<file path="src/rtl/contador_pkg.sv">
// Shared types and default parameter values for the per-channel word counter.
package contador_pkg;
   typedef enum logic {
      S_WAIT = 1'b0,
      S_RESP = 1'b1
   } estado_t;

   localparam int NCH_DEF         = 4;
   localparam int CNT_W_DEF       = 5;
   localparam int SAT_DEF         = 0;
   localparam int CLR_ON_READ_DEF = 0;
endpackage

</file>
<file path="src/rtl/contador_canal.sv">
// One counter channel: increments on inc, wraps or saturates at full scale,
// keeps a sticky overflow bit; a clear takes effect before the increment.
import contador_pkg::*;

module contador_canal #(
   parameter int CNT_W = CNT_W_DEF,
   parameter int SAT   = SAT_DEF
) (
   input  logic             clk,
   input  logic             reset,
   input  logic             inc,
   input  logic             clr,
   output logic [CNT_W-1:0] cuenta,
   output logic             ovf
);
   logic [CNT_W-1:0] cuenta_reg, cuenta_next, base;
   logic             ovf_reg, ovf_next, base_ovf;

   always_comb begin
      base        = clr ? '0 : cuenta_reg;
      base_ovf    = clr ? 1'b0 : ovf_reg;
      cuenta_next = base;
      ovf_next    = base_ovf;
      if (inc) begin
         if (&base) begin
            ovf_next = 1'b1;
            if (SAT == 0) cuenta_next = '0;
         end else begin
            cuenta_next = base + CNT_W'(1);
         end
      end
   end

   always_ff @(posedge clk or negedge reset) begin
      if (!reset) begin
         cuenta_reg <= '0;
         ovf_reg    <= 1'b0;
      end else begin
         cuenta_reg <= cuenta_next;
         ovf_reg    <= ovf_next;
      end
   end

   assign cuenta = cuenta_reg;
   assign ovf    = ovf_reg;
endmodule

</file>
<file path="src/rtl/contador_canales.sv">
// NCH independent word counters with a request/response read port that is
// only served while the system is idle; one response per request level.
import contador_pkg::*;

module contador_canales #(
   parameter int NCH         = NCH_DEF,
   parameter int CNT_W       = CNT_W_DEF,
   parameter int SAT         = SAT_DEF,
   parameter int CLR_ON_READ = CLR_ON_READ_DEF,
   parameter int IDX_W       = $clog2(NCH)
) (
   input  logic             clk,
   input  logic             reset,
   input  logic [NCH-1:0]   valid_in,
   input  logic             idle,
   input  logic             req,
   input  logic [IDX_W-1:0] idx,
   output logic             valid_contador,
   output logic [CNT_W-1:0] contador_out,
   output logic             ovf_out,
   output logic             err_idx
);
   localparam logic [IDX_W:0] NCH_L = (IDX_W+1)'(NCH);

   estado_t          estado_reg;
   logic [CNT_W-1:0] cuenta_arr [NCH];
   logic [NCH-1:0]   ovf_vec;
   logic [NCH-1:0]   clr_vec;
   logic             accept;
   logic             idx_err;
   logic [CNT_W-1:0] sel_cuenta;
   logic             sel_ovf;

   assign accept  = (estado_reg == S_WAIT) && req && idle;
   assign idx_err = ({1'b0, idx} >= NCH_L);

   generate
      for (genvar gi = 0; gi < NCH; gi++) begin : g_canal
         // An out-of-range idx never matches, so a bad read clears nothing.
         assign clr_vec[gi] = (CLR_ON_READ != 0) && accept &&
                              ({1'b0, idx} == (IDX_W+1)'(gi));

         contador_canal #(
            .CNT_W (CNT_W),
            .SAT   (SAT)
         ) u_canal (
            .clk    (clk),
            .reset  (reset),
            .inc    (valid_in[gi]),
            .clr    (clr_vec[gi]),
            .cuenta (cuenta_arr[gi]),
            .ovf    (ovf_vec[gi])
         );
      end
   endgenerate

   always_comb begin
      sel_cuenta = '0;
      sel_ovf    = 1'b0;
      for (int i = 0; i < NCH; i++) begin
         if ({1'b0, idx} == (IDX_W+1)'(i)) begin
            sel_cuenta = cuenta_arr[i];
            sel_ovf    = ovf_vec[i];
         end
      end
   end

   always_ff @(posedge clk or negedge reset) begin
      if (!reset) begin
         estado_reg     <= S_WAIT;
         valid_contador <= 1'b0;
         contador_out   <= '0;
         ovf_out        <= 1'b0;
         err_idx        <= 1'b0;
      end else begin
         valid_contador <= 1'b0;
         case (estado_reg)
            S_WAIT: begin
               if (accept) begin
                  estado_reg     <= S_RESP;
                  valid_contador <= 1'b1;
                  contador_out   <= sel_cuenta;
                  ovf_out        <= sel_ovf;
                  err_idx        <= idx_err;
               end
            end
            S_RESP: begin
               // Held req must drop before another read can be accepted.
               if (!req) estado_reg <= S_WAIT;
            end
            default: estado_reg <= S_WAIT;
         endcase
      end
   end
endmodule

</file>
<file path="config.mk">
export PLATFORM = ihp-sg13g2
export DESIGN_NAME = contador_canales
export DESIGN_NICKNAME = d
export VERILOG_FILES = /design/src/rtl/contador_pkg.sv /design/src/rtl/contador_canal.sv /design/src/rtl/contador_canales.sv
export SDC_FILE = /design/constraint.sdc
export NUM_CORES = 1
export LEC_CHECK = 0
export BUFFER_PORTS_ARGS = -buffer_cell sg13g2_buf_2
export CORE_ASPECT_RATIO = 0.6
export CORE_MARGIN = 20
export CORE_UTILIZATION = 30
export DETAILED_ROUTE_END_ITERATION = 7
export GPL_TIMING_DRIVEN = 1
export PLACE_DENSITY = 0.48
export SETUP_SLACK_MARGIN = 0.4
export SYNTH_ARGS = -nofsm -noshare
export SYNTH_HDL_FRONTEND = slang
export SYNTH_SLANG_ARGS = --single-unit
</file>
<file path="constraint.sdc">
create_clock -name clk -period 0.9 [get_ports clk]
set_input_delay 0.045 -clock clk [delete_from_list [all_inputs] [get_ports clk]]
set_output_delay 0.045 -clock clk [all_outputs]
set_load 0.03 [all_outputs]
</file>
# After elaboration in Yosys (flattened, before gate mapping)
# Cells that the tools add are included.
[totals]
input_bits = 10
regBits = 32
elab_cells = 60
out_inout_bits = 8
[op_classes]
bitwise_logic = 1
mux = 28
addsub = 4
n_reduce_logical = 12
n_eq_ne = 3
[op_table]
columns = ["cell", "n"]
rows = [
  ["$mux 5", 12],
  ["$reduce_and 6->1", 4],
  ["$add 5x1->5 const B", 4],
  ["$reduce_and 5->1", 4],
  ["$mux 1", 15],
  ["$eq 2x2->1 const B", 2],
  ["$eq 2x1->1 const B", 1],
  ["$logic_and 1x1->1", 2],
  ["$logic_not 2->1", 1],
  ["$pmux 1 s2", 1],
  ["$reduce_and 2->1", 1],
  ["$not 1->1", 1],
]

# Depth between registers and ports, before layout
# Gate-level depths: netlist (run 1).
[logic_depth]
word_depth = 5
mapped_depth = 3
depth_no_buf = 3

# Modules after synthesis
# From an unflattened synthesis (run 1), not the netlist that was laid out.
[hier_totals]
hier_cells = 125
area_unflattened_um2 = 2814.1
[by_module_without_submodules]
columns = ["mod", "area_each_um2", "seq_area_each_um2", "n_inst", "cells_per_inst"]
rows = [
  ["contador_canal", 484.4, 293.9, 4, 24],
  ["contador_canales", 876.4, 391.9, 1, 29],
]

# Least setup slack after synthesis (run 1)
# No wires, ideal clock.
[synth_path]
path_kind = "register to register"
from = "register g_canal[2].u_canal.cuenta_reg[0]"
to = "register g_canal[2].u_canal.ovf_reg"
stages_incl_launch_ff = 4
path_slack_ns = 0.211
setup_ns = 0.117
path_buffers = 0
synth_period_minus_slack_ns = 0.689
t_arrival_ns = 0.572
required_ns = 0.783
path_cell_list = "dfrbpq_1 nand4_1 nor2_2 a21o_1"
[synth_via]
elab_chain_len = 1
[synth_rtl]
columns = ["item", "line", "text"]
rows = [
  ["from (decl)", "contador_canal.sv:16", "logic [CNT_W-1:0] cuenta_reg, cuenta_next, base;"],
  ["from (signal assigned)", "contador_canal.sv:39", "cuenta_reg <= cuenta_next;"],
  ["$reduce_and 6->1 (no line)", "--", ""],
  ["to (signal assigned)", "contador_canal.sv:40", "ovf_reg <= ovf_next;"],
  ["to (decl)", "contador_canal.sv:17", "logic ovf_reg, ovf_next, base_ovf;"],
]
# No other way between the ends.
# A chain may end at the register's enable or synchronous reset.

# Worst setup path in the final report (run 1)
[layout_path]
from = "register g_canal[2].u_canal.cuenta_reg[2]"
to = "register g_canal[2].u_canal.cuenta_reg[4]"
[layout_via]
elab_chain_len = 3
word_cells_on_any_way = 4
cone_classes = "1 x add/sub; 2 x mux; 1 x reduce/logical"
[layout_rtl]
columns = ["item", "line", "text"]
rows = [
  ["$add 5x1->5 / $reduce_and 5->1 (equally long branches)", "contador_canal.sv:29, contador_canal.sv:25", ""],
  ["$mux 5 *", "contador_canal.sv:25", "if (&base) begin"],
  ["$mux 5 *", "contador_canal.sv:24", "if (inc) begin"],
]
# Mark *: on every way between the ends. The rest lies on a longest branch, timed or not. The select of a mux whose other input is x is not followed.

==> results of run 1 <==
## what timing repair did
action	CTS	global route
setup buffers	21	1
resized for setup	37	10
endpoints found under the setup margin	31	39
pin swaps	12	11
hold endpoints to repair	5	2
## power by group through the flow
| stage | Combinational (mW) | Clock (mW) | Sequential, mW |
|---|---|---|---|
| 4_1_cts | 1.38 | 0.829 | 3.27 |
| 6_report | 1.45 | 0.806 | 3.28 |
| 5_1_grt | 1.57 | 0.893 | 3.35 |
| 2_1_floorplan | 0.541 | 0 | 3.27 |
| 3_5_place_dp | 0.879 | 0 | 3.29 |
| 3_3_place_gp | 0.849 | 0 | 3.28 |
## final timing paths
check                                                           endpoint  slack (ns)  depth (start not counted)
min in group asynchronous       g_canal[3].u_canal.cuenta[2]$_DFFE_PN0P_        0.04                          1
worst max register to register  g_canal[2].u_canal.cuenta[4]$_DFFE_PN0P_        0.16                          3
worst min-delay path            g_canal[0].u_canal.cuenta[0]$_DFFE_PN0P_      -0.005                          2
max in group asynchronous       g_canal[3].u_canal.cuenta[4]$_DFFE_PN0P_        0.55                          2
worst min register to register        g_canal[2].u_canal.ovf$_DFFE_PN0P_        0.29                          1
worst max-delay path            g_canal[2].u_canal.cuenta[4]$_DFFE_PN0P_        0.16                          3
## through the flow
stage,std cells,area (sq um),worst slack (ns),util
after floorplan,97,2540,0.242,-
after global placement,114,2660,0.113,0.331
after detailed placement,114,2660,0.0873,0.331
after CTS,154,3210,0.158,0.400
after global routing,155,3260,0.125,0.406
final,155,3260,0.164,0.406
## cell usage in the layout, fill, tap and decap left out
| master | Yosys | routed |
|---|---|---|
| buf_2 | 1 | 15 |
| inv_2 | 0 | 1 |
| nand2_1 | 7 | 3 |
| nand2b_1 | 3 | 3 |
| and4_2 | 0 | 3 |
| a21o_1 | 1 | 1 |
| dlygate4sd3_1 | 0 | 3 |
| nand4_1 | 1 | 1 |
| nand3b_1 | 1 | 1 |
| xnor2_1 | 12 | 12 |
| buf_8 | 2 | 10 |
| buf_1 | 1 | 24 |
| inv_1 | 3 | 2 |
| xor2_1 | 8 | 8 |
| dfrbpq_1 | 32 | 10 |
| nand2_2 | 0 | 4 |
| mux2_1 | 6 | 6 |
| nand3_1 | 7 | 7 |
| mux4_1 | 6 | 6 |
| tielo | 1 | 1 |
| dfrbpq_2 | 0 | 22 |
| buf_4 | 0 | 10 |
| o21ai_1 | 1 | 1 |
| nor2_2 | 1 | 1 |
## kinds of logic after synthesis
family                 synth area share
XOR/XNOR                          0.115
other                           0.00288
AND/OR/NAND/NOR                  0.0870
AO/OA/AOI/OAI                   0.00863
flip-flops                        0.621
multiplexers                      0.134
buffers and inverters            0.0316
## worst register-to-register path, stage by stage, from the launching register on
cell	delay (ns)
dfrbpq_2	0.19
nand4_1	0.17
nor2_2	0.12
xor2_1	0.12
## final cells by class
type,instances,area share
Sequential cell,32,0.493
Inverter,3,0.00556
Timing Repair Buffer,46,0.171
Clock buffer,16,0.0556
Tie cell,1,0.00222
Multi-Input combinational cell,57,0.273
## per-layer routing
layer	global-route usage	vias up	routed length, um
Metal1	-	475	-
Metal2	0.0871	372	2090
Metal3	0.0642	4	2140
Metal4	0	0	8
Metal5	0	-	0
==> run_results.csv, run 1 <==
group,metric,value,unit
layout,finalNetCount,160,
worst_setup_path,path_class,"reg -> reg",
logic_synthesis,avgSynthCellArea,26.0,sq um
power,cellInternalPower,4.31,mW
logic_synthesis,synth_most_common_cell,"dfrbpq_1",
place,gp_congestion,0.501,
power,power_density,1700,nW/um^2
timing,tns,0,ns
power,power_frac_seq,0.593,
timing,rsz0062_at_grt,"true",
grt,grt_max_degree,9,
layout,largest_register_ffs,20,
layout,antenna_cells,0,
worst_setup_path,crit_chain,"nand4_1 > nor2_2 > xor2_1",
worst_setup_path,slowest_stage,"dfrbpq_2",
routing,wl_per_cell,27.4,um
power,pwr-share-comb,0.262,
floorplanning,io_pins,18,
logic_synthesis,synth_area,2520,sq um
logic_synthesis,yosysSeqAreaShare,0.621,
routing,ant_nets,0,
floorplanning,dieArea,17600,sq um
worst_hold_path,holdCritStartpoint,"valid_in[0]",
power,ir_drop,17200,uV
logic_synthesis,syn_nets,107,
logic_synthesis,synthTopCellsByArea,"dfrbpq_1 (62%), mux4_1 (9.1%), xnor2_1 (6.9%), xor2_1 (4.6%), mux2_1 (4.3%)",
floorplanning,die_h,111,um
worst_setup_path,crit_start,"g_canal[2].u_canal.cuenta[2]$_DFFE_PN0P_",
logic_synthesis,synth-seq-cells,32,
layout,fillers,508,
clock_tree,htree_levels,3,
job,cap_viol_max_count,0,
timing,fin_crit,0.736,ns
floorplanning,start_util,0.314,
power,p_total,5.54,mW
layout,multi_input_area,889,sq um
clock_tree,worstSkewPairLatency,0.23,ns
grt,grt_overflow_total,0,
timing,drv_fanout,0,
timing,hold_ws,-0.00488,ns
place,port_buffers,16,
routing,totalWireLength,4250,um
routing,drtIter0Drc,31,
timing,fin_worst_skew,0.00701,ns
logic_synthesis,synth_largest_area_cell,"dfrbpq_1",
logic_synthesis,synth_cells,97,
floorplanning,core-area,8030,sq um
timing,setup_violations,0,
routing,via_per_inst,5.49,
logic_synthesis,synth.top_cell.area_share,0.621,
grt,grt_pass1_wl,6700,um
logic_synthesis,yosys_warnings,1,
logic_synthesis,ys_top_cells_by_count,"dfrbpq_1 (32), xnor2_1 (12), xor2_1 (8), nand2_1 (7), nand3_1 (7)",
clock_tree,cts_tree,"done",
clock_tree,cts_buffers,9,
floorplanning,die_width,158,um
worst_setup_path,setup.worst_path.start_class,"register",
grt,grt.total_usage,0.0371,
clock_tree,path_clk_slew,0.04,ns
logic_synthesis,yosysUniqueCellTypes,19,
timing,slew_viol_final,0,
routing,dr_total_vias,851,
timing,finalCritPeriodShare,0.818,
routing,dr.pass1.iters,4,
worst_setup_path,cp_top_family,"simple AND/OR/NAND/NOR gates",
power,swShare,0.222,
status,outcome,"finished with violations",
floorplanning,nWellTaps,0,
timing,tightestPinTransition,0.229,ns
power,p_switching,1.23,mW
worst_setup_path,worstPathMaxFanout,2,
grt,grt_antenna_before_repair,0,
grt,grt_pass1_vias,989,
worst_hold_path,hold_class,"in -> reg",
worst_setup_path,cp_num_buf_inv,0,
layout,regArea,1610,sq um
timing,final_hold_viol_count,2,
timing,timing.fmax,1360,MHz
place,place.detailed.hpwl,2990,um
logic_synthesis,synthFlopType,"dfrbpq_1",
clock_tree,hold_buffers,3,
floorplanning,rows,18,
layout,drive_gt1_frac,0.426,
power,p_clk_frac,0.146,
worst_setup_path,end_kind,"register",
clock_tree,clockRootBuffer,"buf_4",
worst_setup_path,arrival,0.83,ns
timing,relSlewSlack,0.908,
worst_setup_path,slowest_delay,0.19,ns
clock_tree,cts_buffer_depth,2,
worst_setup_path,cp.required,1.00,ns
worst_setup_path,timing.rr.start,"g_canal[2].u_canal.cuenta[2]$_DFFE_PN0P_",
layout,areaGrowthSynthToFinish,29.3,%
clock_tree,cts_sinks,32,
status,violations,"negative hold slack",
routing,drcViolationCount,0,
power,power_leakage,317,nW
(Power assumes the default switching activity.)
==> run 2: changes to the inputs <==
==> constraint.sdc (replaced) <==
create_clock -name clk -period 0.8 [get_ports clk]
set_input_delay 0.04 -clock clk [delete_from_list [all_inputs] [get_ports clk]]
set_output_delay 0.04 -clock clk [all_outputs]
set_load 0.03 [all_outputs]
==> run_results.csv, run 2 (same netlist as run 1, synthesis figures left out) <==
group,metric,value,unit
status,outcome,"finished with violations",
status,violations,"negative hold slack",
floorplanning,nWellTaps,0,
routing,via_per_inst,5.73,
worst_setup_path,path_class,"reg -> reg",
layout,areaGrowthSynthToFinish,32.8,%
clock_tree,htree_levels,3,
layout,drive_gt1_frac,0.453,
clock_tree,cts_buffers,9,
worst_setup_path,arrival,0.83,ns
routing,ant_nets,0,
worst_hold_path,holdCritStartpoint,"req",
power,power_leakage,319,nW
floorplanning,core-area,8030,sq um
worst_setup_path,crit_chain,"nand4_1 > buf_2 > nor2_2 > xor2_1",
place,gp_congestion,0.498,
routing,totalWireLength,4380,um
clock_tree,clockRootBuffer,"buf_4",
grt,grt_pass1_vias,974,
routing,dr.pass1.iters,4,
power,ir_drop,10800,uV
grt,grt_pass1_wl,6370,um
worst_setup_path,worstPathMaxFanout,3,
grt,grt.total_usage,0.0347,
worst_setup_path,crit_start,"g_canal[2].u_canal.cuenta[2]$_DFFE_PN0P_",
worst_setup_path,cp_num_buf_inv,1,
routing,dr_total_vias,922,
place,port_buffers,16,
timing,tns,0,ns
layout,finalNetCount,167,
timing,fin_crit,0.733,ns
power,p_switching,1.44,mW
timing,tightestPinTransition,0.230,ns
timing,fin_worst_skew,0.00492,ns
place,place.detailed.hpwl,2870,um
power,p_clk_frac,0.136,
routing,wl_per_cell,27.2,um
worst_setup_path,slowest_delay,0.20,ns
floorplanning,rows,18,
grt,grt_max_degree,9,
floorplanning,dieArea,17600,sq um
clock_tree,path_clk_slew,0.04,ns
grt,grt_overflow_total,0,
routing,drtIter0Drc,39,
routing,drcViolationCount,0,
power,cellInternalPower,4.99,mW
timing,slew_viol_final,0,
worst_setup_path,cp.required,0.89,ns
power,swShare,0.224,
worst_setup_path,cp_top_family,"flip-flops",
floorplanning,die_h,111,um
floorplanning,die_width,158,um
timing,timing.fmax,1360,MHz
layout,largest_register_ffs,20,
timing,relSlewSlack,0.908,
timing,hold_ws,-0.0121,ns
timing,setup_violations,0,
worst_setup_path,end_kind,"register",
clock_tree,cts_tree,"done",
clock_tree,worstSkewPairLatency,0.22,ns
clock_tree,cts_buffer_depth,2,
layout,antenna_cells,0,
layout,final_common_cell,"buf_1",
timing,final_hold_viol_count,1,
worst_setup_path,setup.worst_path.start_class,"register",
timing,finalCritPeriodShare,0.917,
grt,grt_antenna_before_repair,0,
job,cap_viol_max_count,0,
layout,final_cell_mix,"buf_1 (26), dfrbpq_2 (21), buf_2 (17), buf_8 (13)",
worst_hold_path,hold_class,"in -> reg",
timing,rsz0062_at_grt,"true",
floorplanning,io_pins,18,
clock_tree,cts_sinks,32,
worst_setup_path,timing.rr.start,"g_canal[2].u_canal.cuenta[2]$_DFFE_PN0P_",
timing,drv_fanout,0,
power,pwr-share-comb,0.288,
power,power_density,1920,nW/um^2
power,power_frac_seq,0.575,
floorplanning,start_util,0.314,
worst_setup_path,slowest_stage,"dfrbpq_2",
[run 2: cell types whose count changed in the layout (fill, tap and decap cells not counted), moves of 3 or more]
cell,delta
buf_8,+3
dlygate4sd3_1,-3
nand2_1,-3
nand2_2,+3
[run 2: power by group through the flow]
stage / registers (mW) / logic [mW] / clock network (mW)
after floorplan: 3.68 / 0.611 / 0
after global placement: 3.70 / 0.972 / 0
after detailed placement: 3.71 / 0.976 / 0
after CTS: 3.70 / 1.61 / 0.899
after global routing: 3.76 / 1.99 / 0.976
final: 3.70 / 1.86 / 0.878
[run 2: what timing repair did]
action,4_1_cts,5_1_grt
pin swaps,11,8
setup endpoints to repair,39,39
setup buffers,22,10
endpoints found under the hold margin,5,5
resized for setup,36,9
gates cloned,0,0
[run 2: final timing paths]
path | slack (ns) | end | cells past startpoint
worst min register to register | 0.29 | g_canal[1].u_canal.ovf$_DFFE_PN0P_ | 1
max in group asynchronous | 0.48 | g_canal[0].u_canal.cuenta[0]$_DFFE_PN0P_ | 2
worst min-delay path | -0.01 | estado_reg$_DFF_PN0_ | 3
min in group asynchronous | 0.03 | g_canal[0].u_canal.cuenta[1]$_DFFE_PN0P_ | 1
worst max register to register | 0.07 | g_canal[2].u_canal.cuenta[4]$_DFFE_PN0P_ | 4
worst max-delay path | 0.07 | g_canal[2].u_canal.cuenta[4]$_DFFE_PN0P_ | 4
[run 2: area by class of cell]
| class | count | area [sq um] |
|---|---|---|
| multi-input cells | 57 | 896 |
| clock buffers | 15 | 174 |
| tie cells | 1 | 7.26 |
| flip-flops and latches | 32 | 1610 |
| repair buffers | 53 | 650 |
| fillers | 475 | 4680 |
| inverters | 3 | 18.1 |
[run 2: metrics by stage]
step / worst slack, ns / cell area, sq um / total power [mW] / util / std cells
global placement: 0.0405 / 2700 / 4.67 / 0.336 / 114
detailed placement: 0.0198 / 2700 / 4.68 / 0.336 / 114
floorplan: 0.143 / 2550 / 4.29 / - / 97
finish: 0.0665 / 3350 / 6.43 / 0.417 / 161
CTS: 0.106 / 3230 / 6.21 / 0.402 / 151
global route: 0.0409 / 3350 / 6.73 / 0.417 / 161
[run 2: tightest hold or removal path: cells and delay by family]
kind                   cells  cell delay, ns
buffers and inverters      2            0.09
AO/OA/AOI/OAI              1            0.04
[run 2: per-layer routing]
metal	vias up	GRT usage	part of all wire	wire, um
Metal1	491	-	-	-
Metal2	417	0.0794	0.50	2170
Metal5	-	0	0	0
Metal3	14	0.0615	0.48	2120
Metal4	0	0	0.021	90
==> run 3: changes to the inputs <==
--- a/config.mk
+++ b/config.mk
@@ -12,7 +12,7 @@
 export DETAILED_ROUTE_END_ITERATION = 7
 export GPL_TIMING_DRIVEN = 1
 export PLACE_DENSITY = 0.48
-export SETUP_SLACK_MARGIN = 0.4
+export SETUP_SLACK_MARGIN = 0.15
 export SYNTH_ARGS = -nofsm -noshare
 export SYNTH_HDL_FRONTEND = slang
 export SYNTH_SLANG_ARGS = --single-unit
==> run_results.csv, run 3 (same netlist as run 1, synthesis figures left out) <==
group,metric,value,unit
status,outcome,"complete, no violations",
timing,hold_ws,0.0183,ns
floorplanning,dieArea,17600,sq um
worst_setup_path,cp.required,0.90,ns
timing,fin_crit,0.700,ns
timing,slew_viol_final,0,
power,power_frac_seq,0.629,
worst_setup_path,end_kind,"register",
timing,rsz0062_at_grt,"true",
worst_hold_path,holdCritStartpoint,"valid_in[0]",
layout,final_common_cell,"buf_1",
routing,dr.pass1.iters,4,
power,p_switching,1.29,mW
job,cap_viol_max_count,0,
clock_tree,cts_buffers,9,
timing,finalCritPeriodShare,0.876,
layout,drive_gt1_frac,0.325,
routing,drtIter0Drc,36,
grt,grt_pass1_vias,934,
grt,grt_max_degree,9,
worst_setup_path,worstPathMaxFanout,3,
worst_hold_path,hold_class,"in -> reg",
clock_tree,path_clk_slew,0.04,ns
grt,grt_antenna_before_repair,0,
worst_setup_path,slowest_stage,"dfrbpq_2",
timing,tightestPinTransition,0.197,ns
floorplanning,core-area,8030,sq um
floorplanning,rows,18,
timing,tns,0,ns
layout,finalNetCount,159,
grt,grt_pass1_wl,6150,um
timing,timing.fmax,1430,MHz
worst_setup_path,path_class,"reg -> reg",
clock_tree,clockRootBuffer,"buf_4",
clock_tree,cts_tree,"done",
routing,ant_nets,0,
power,power_leakage,330,nW
layout,fillers,484,
timing,setup_violations,0,
worst_setup_path,crit_chain,"nand4_1 > buf_2 > nor2_2 > xor2_1",
layout,final_cell_mix,"buf_1 (25), buf_2 (20), dfrbpq_1 (17), dfrbpq_2 (15), xnor2_1 (12)",
routing,via_per_inst,5.54,
worst_setup_path,rr_worst_depth,4,
floorplanning,die_h,111,um
worst_hold_path,hold_end,"g_canal[0].u_canal.cuenta[2]$_DFFE_PN0P_",
clock_tree,cts_sinks,32,
power,ir_drop,16200,uV
worst_hold_path,hold_path_depth,3,
floorplanning,start_util,0.314,
power,swShare,0.225,
worst_setup_path,timing.rr.start,"g_canal[2].u_canal.cuenta[2]$_DFFE_PN0P_",
power,power_density,1850,nW/um^2
timing,relSlewSlack,0.921,
worst_setup_path,r2r_end,"g_canal[2].u_canal.cuenta[4]$_DFFE_PN0P_",
routing,wl_per_cell,26.8,um
power,pwr-share-comb,0.216,
worst_setup_path,slowest_delay,0.19,ns
worst_setup_path,cp_num_buf_inv,1,
timing,fin_worst_skew,0.00377,ns
worst_setup_path,crit_start,"g_canal[2].u_canal.cuenta[2]$_DFFE_PN0P_",
place,gp_congestion,0.496,
layout,antenna_cells,0,
worst_setup_path,ff2ff_setup_slack,0.1,ns
routing,drcViolationCount,0,
power,p_total,5.76,mW
layout,areaGrowthSynthToFinish,23.2,%
floorplanning,nWellTaps,0,
clock_tree,worstSkewPairLatency,0.22,ns
place,port_buffers,16,
timing,drv_fanout,0,
grt,grt_overflow_total,0,
power,cellInternalPower,4.47,mW
place,place.detailed.hpwl,3030,um
layout,largest_register_ffs,20,
routing,totalWireLength,4120,um
floorplanning,io_pins,18,
clock_tree,cts_buffer_depth,2,
worst_setup_path,cp_top_family,"flip-flops",
worst_setup_path,arrival,0.80,ns
worst_setup_path,setup.worst_path.start_class,"register",
routing,dr_total_vias,853,
floorplanning,die_width,158,um
timing,final_hold_viol_count,0,
power,p_clk_frac,0.156,
grt,grt.total_usage,0.0342,
clock_tree,htree_levels,3,
[run 3: worst max-delay path by stage]
| stage | end | slack, ns | cells past startpoint |
|---|---|---|---|
| 2_1_floorplan | g_canal[2].u_canal.ovf$_DFFE_PN0P_ | 0.14 | 3 |
| 3_3_place_gp | g_canal[2].u_canal.ovf$_DFFE_PN0P_ | 0.03 | 3 |
| 3_5_place_dp | g_canal[2].u_canal.cuenta[4]$_DFFE_PN0P_ | 0.005 | 3 |
| 4_1_cts | g_canal[2].u_canal.cuenta[4]$_DFFE_PN0P_ | 0.10 | 4 |
| 5_1_grt | g_canal[2].u_canal.cuenta[4]$_DFFE_PN0P_ | 0.04 | 4 |
| 6_report | g_canal[2].u_canal.cuenta[4]$_DFFE_PN0P_ | 0.1 | 4 |
[run 3: stage by stage]
| step | cells | util | setup slack, ns | instance area [sq um] |
|---|---|---|---|---|
| 2_1_floorplan | 97 | - | 0.139 | 2530 |
| 3_3_place_gp | 118 | 0.336 | 0.0314 | 2700 |
| 3_5_place_dp | 118 | 0.336 | 0.00493 | 2700 |
| 4_1_cts | 149 | 0.382 | 0.105 | 3070 |
| 5_1_grt | 154 | 0.387 | 0.0440 | 3110 |
| 6_report | 154 | 0.387 | 0.0996 | 3110 |
[run 3: layout make-up]
cell class	count	area, sq um	share of cell area
sequential	32	1590	0.513
tie	1	7.26	0.00233
inverter	3	16.3	0.00525
clock buffer	16	181	0.0583
multi-input combinational	57	878	0.282
timing repair buffer	45	432	0.139
[run 3: power groups by stage]
stage                     Combinational (mW)  Clock, mW  Sequential (mW)
after floorplan                        0.608          0             3.65
after global placement                  1.02          0             3.65
after detailed placement                1.03          0             3.65
after CTS                               1.19      0.928             3.65
after global routing                    1.36      0.990             3.70
final                                   1.24      0.898             3.62
[run 3: metal layers]
metal | track usage | wire (um) | share of wire | vias to the layer above
Metal5 | 0 | 0 | 0 | -
Metal3 | 0.0663 | 2190 | 0.53 | 14
Metal4 | 0 | 46 | 0.011 | 0
Metal2 | 0.0704 | 1890 | 0.46 | 365
Metal1 | - | - | - | 474
[run 3: what timing repair did]
item,4_1_cts,5_1_grt
endpoints found under the hold margin,5,0
endpoints found under the setup margin,18,21
setup buffers,10,5
gates resized for setup,15,2
pin swaps,9,4
hold buffers,5,0
[run 3: worst reg2reg max path: stages, from the launching register on]
cell      delay [ns]
dfrbpq_2        0.19
nand4_1         0.11
buf_2           0.11
nor2_2          0.06
xor2_1          0.10
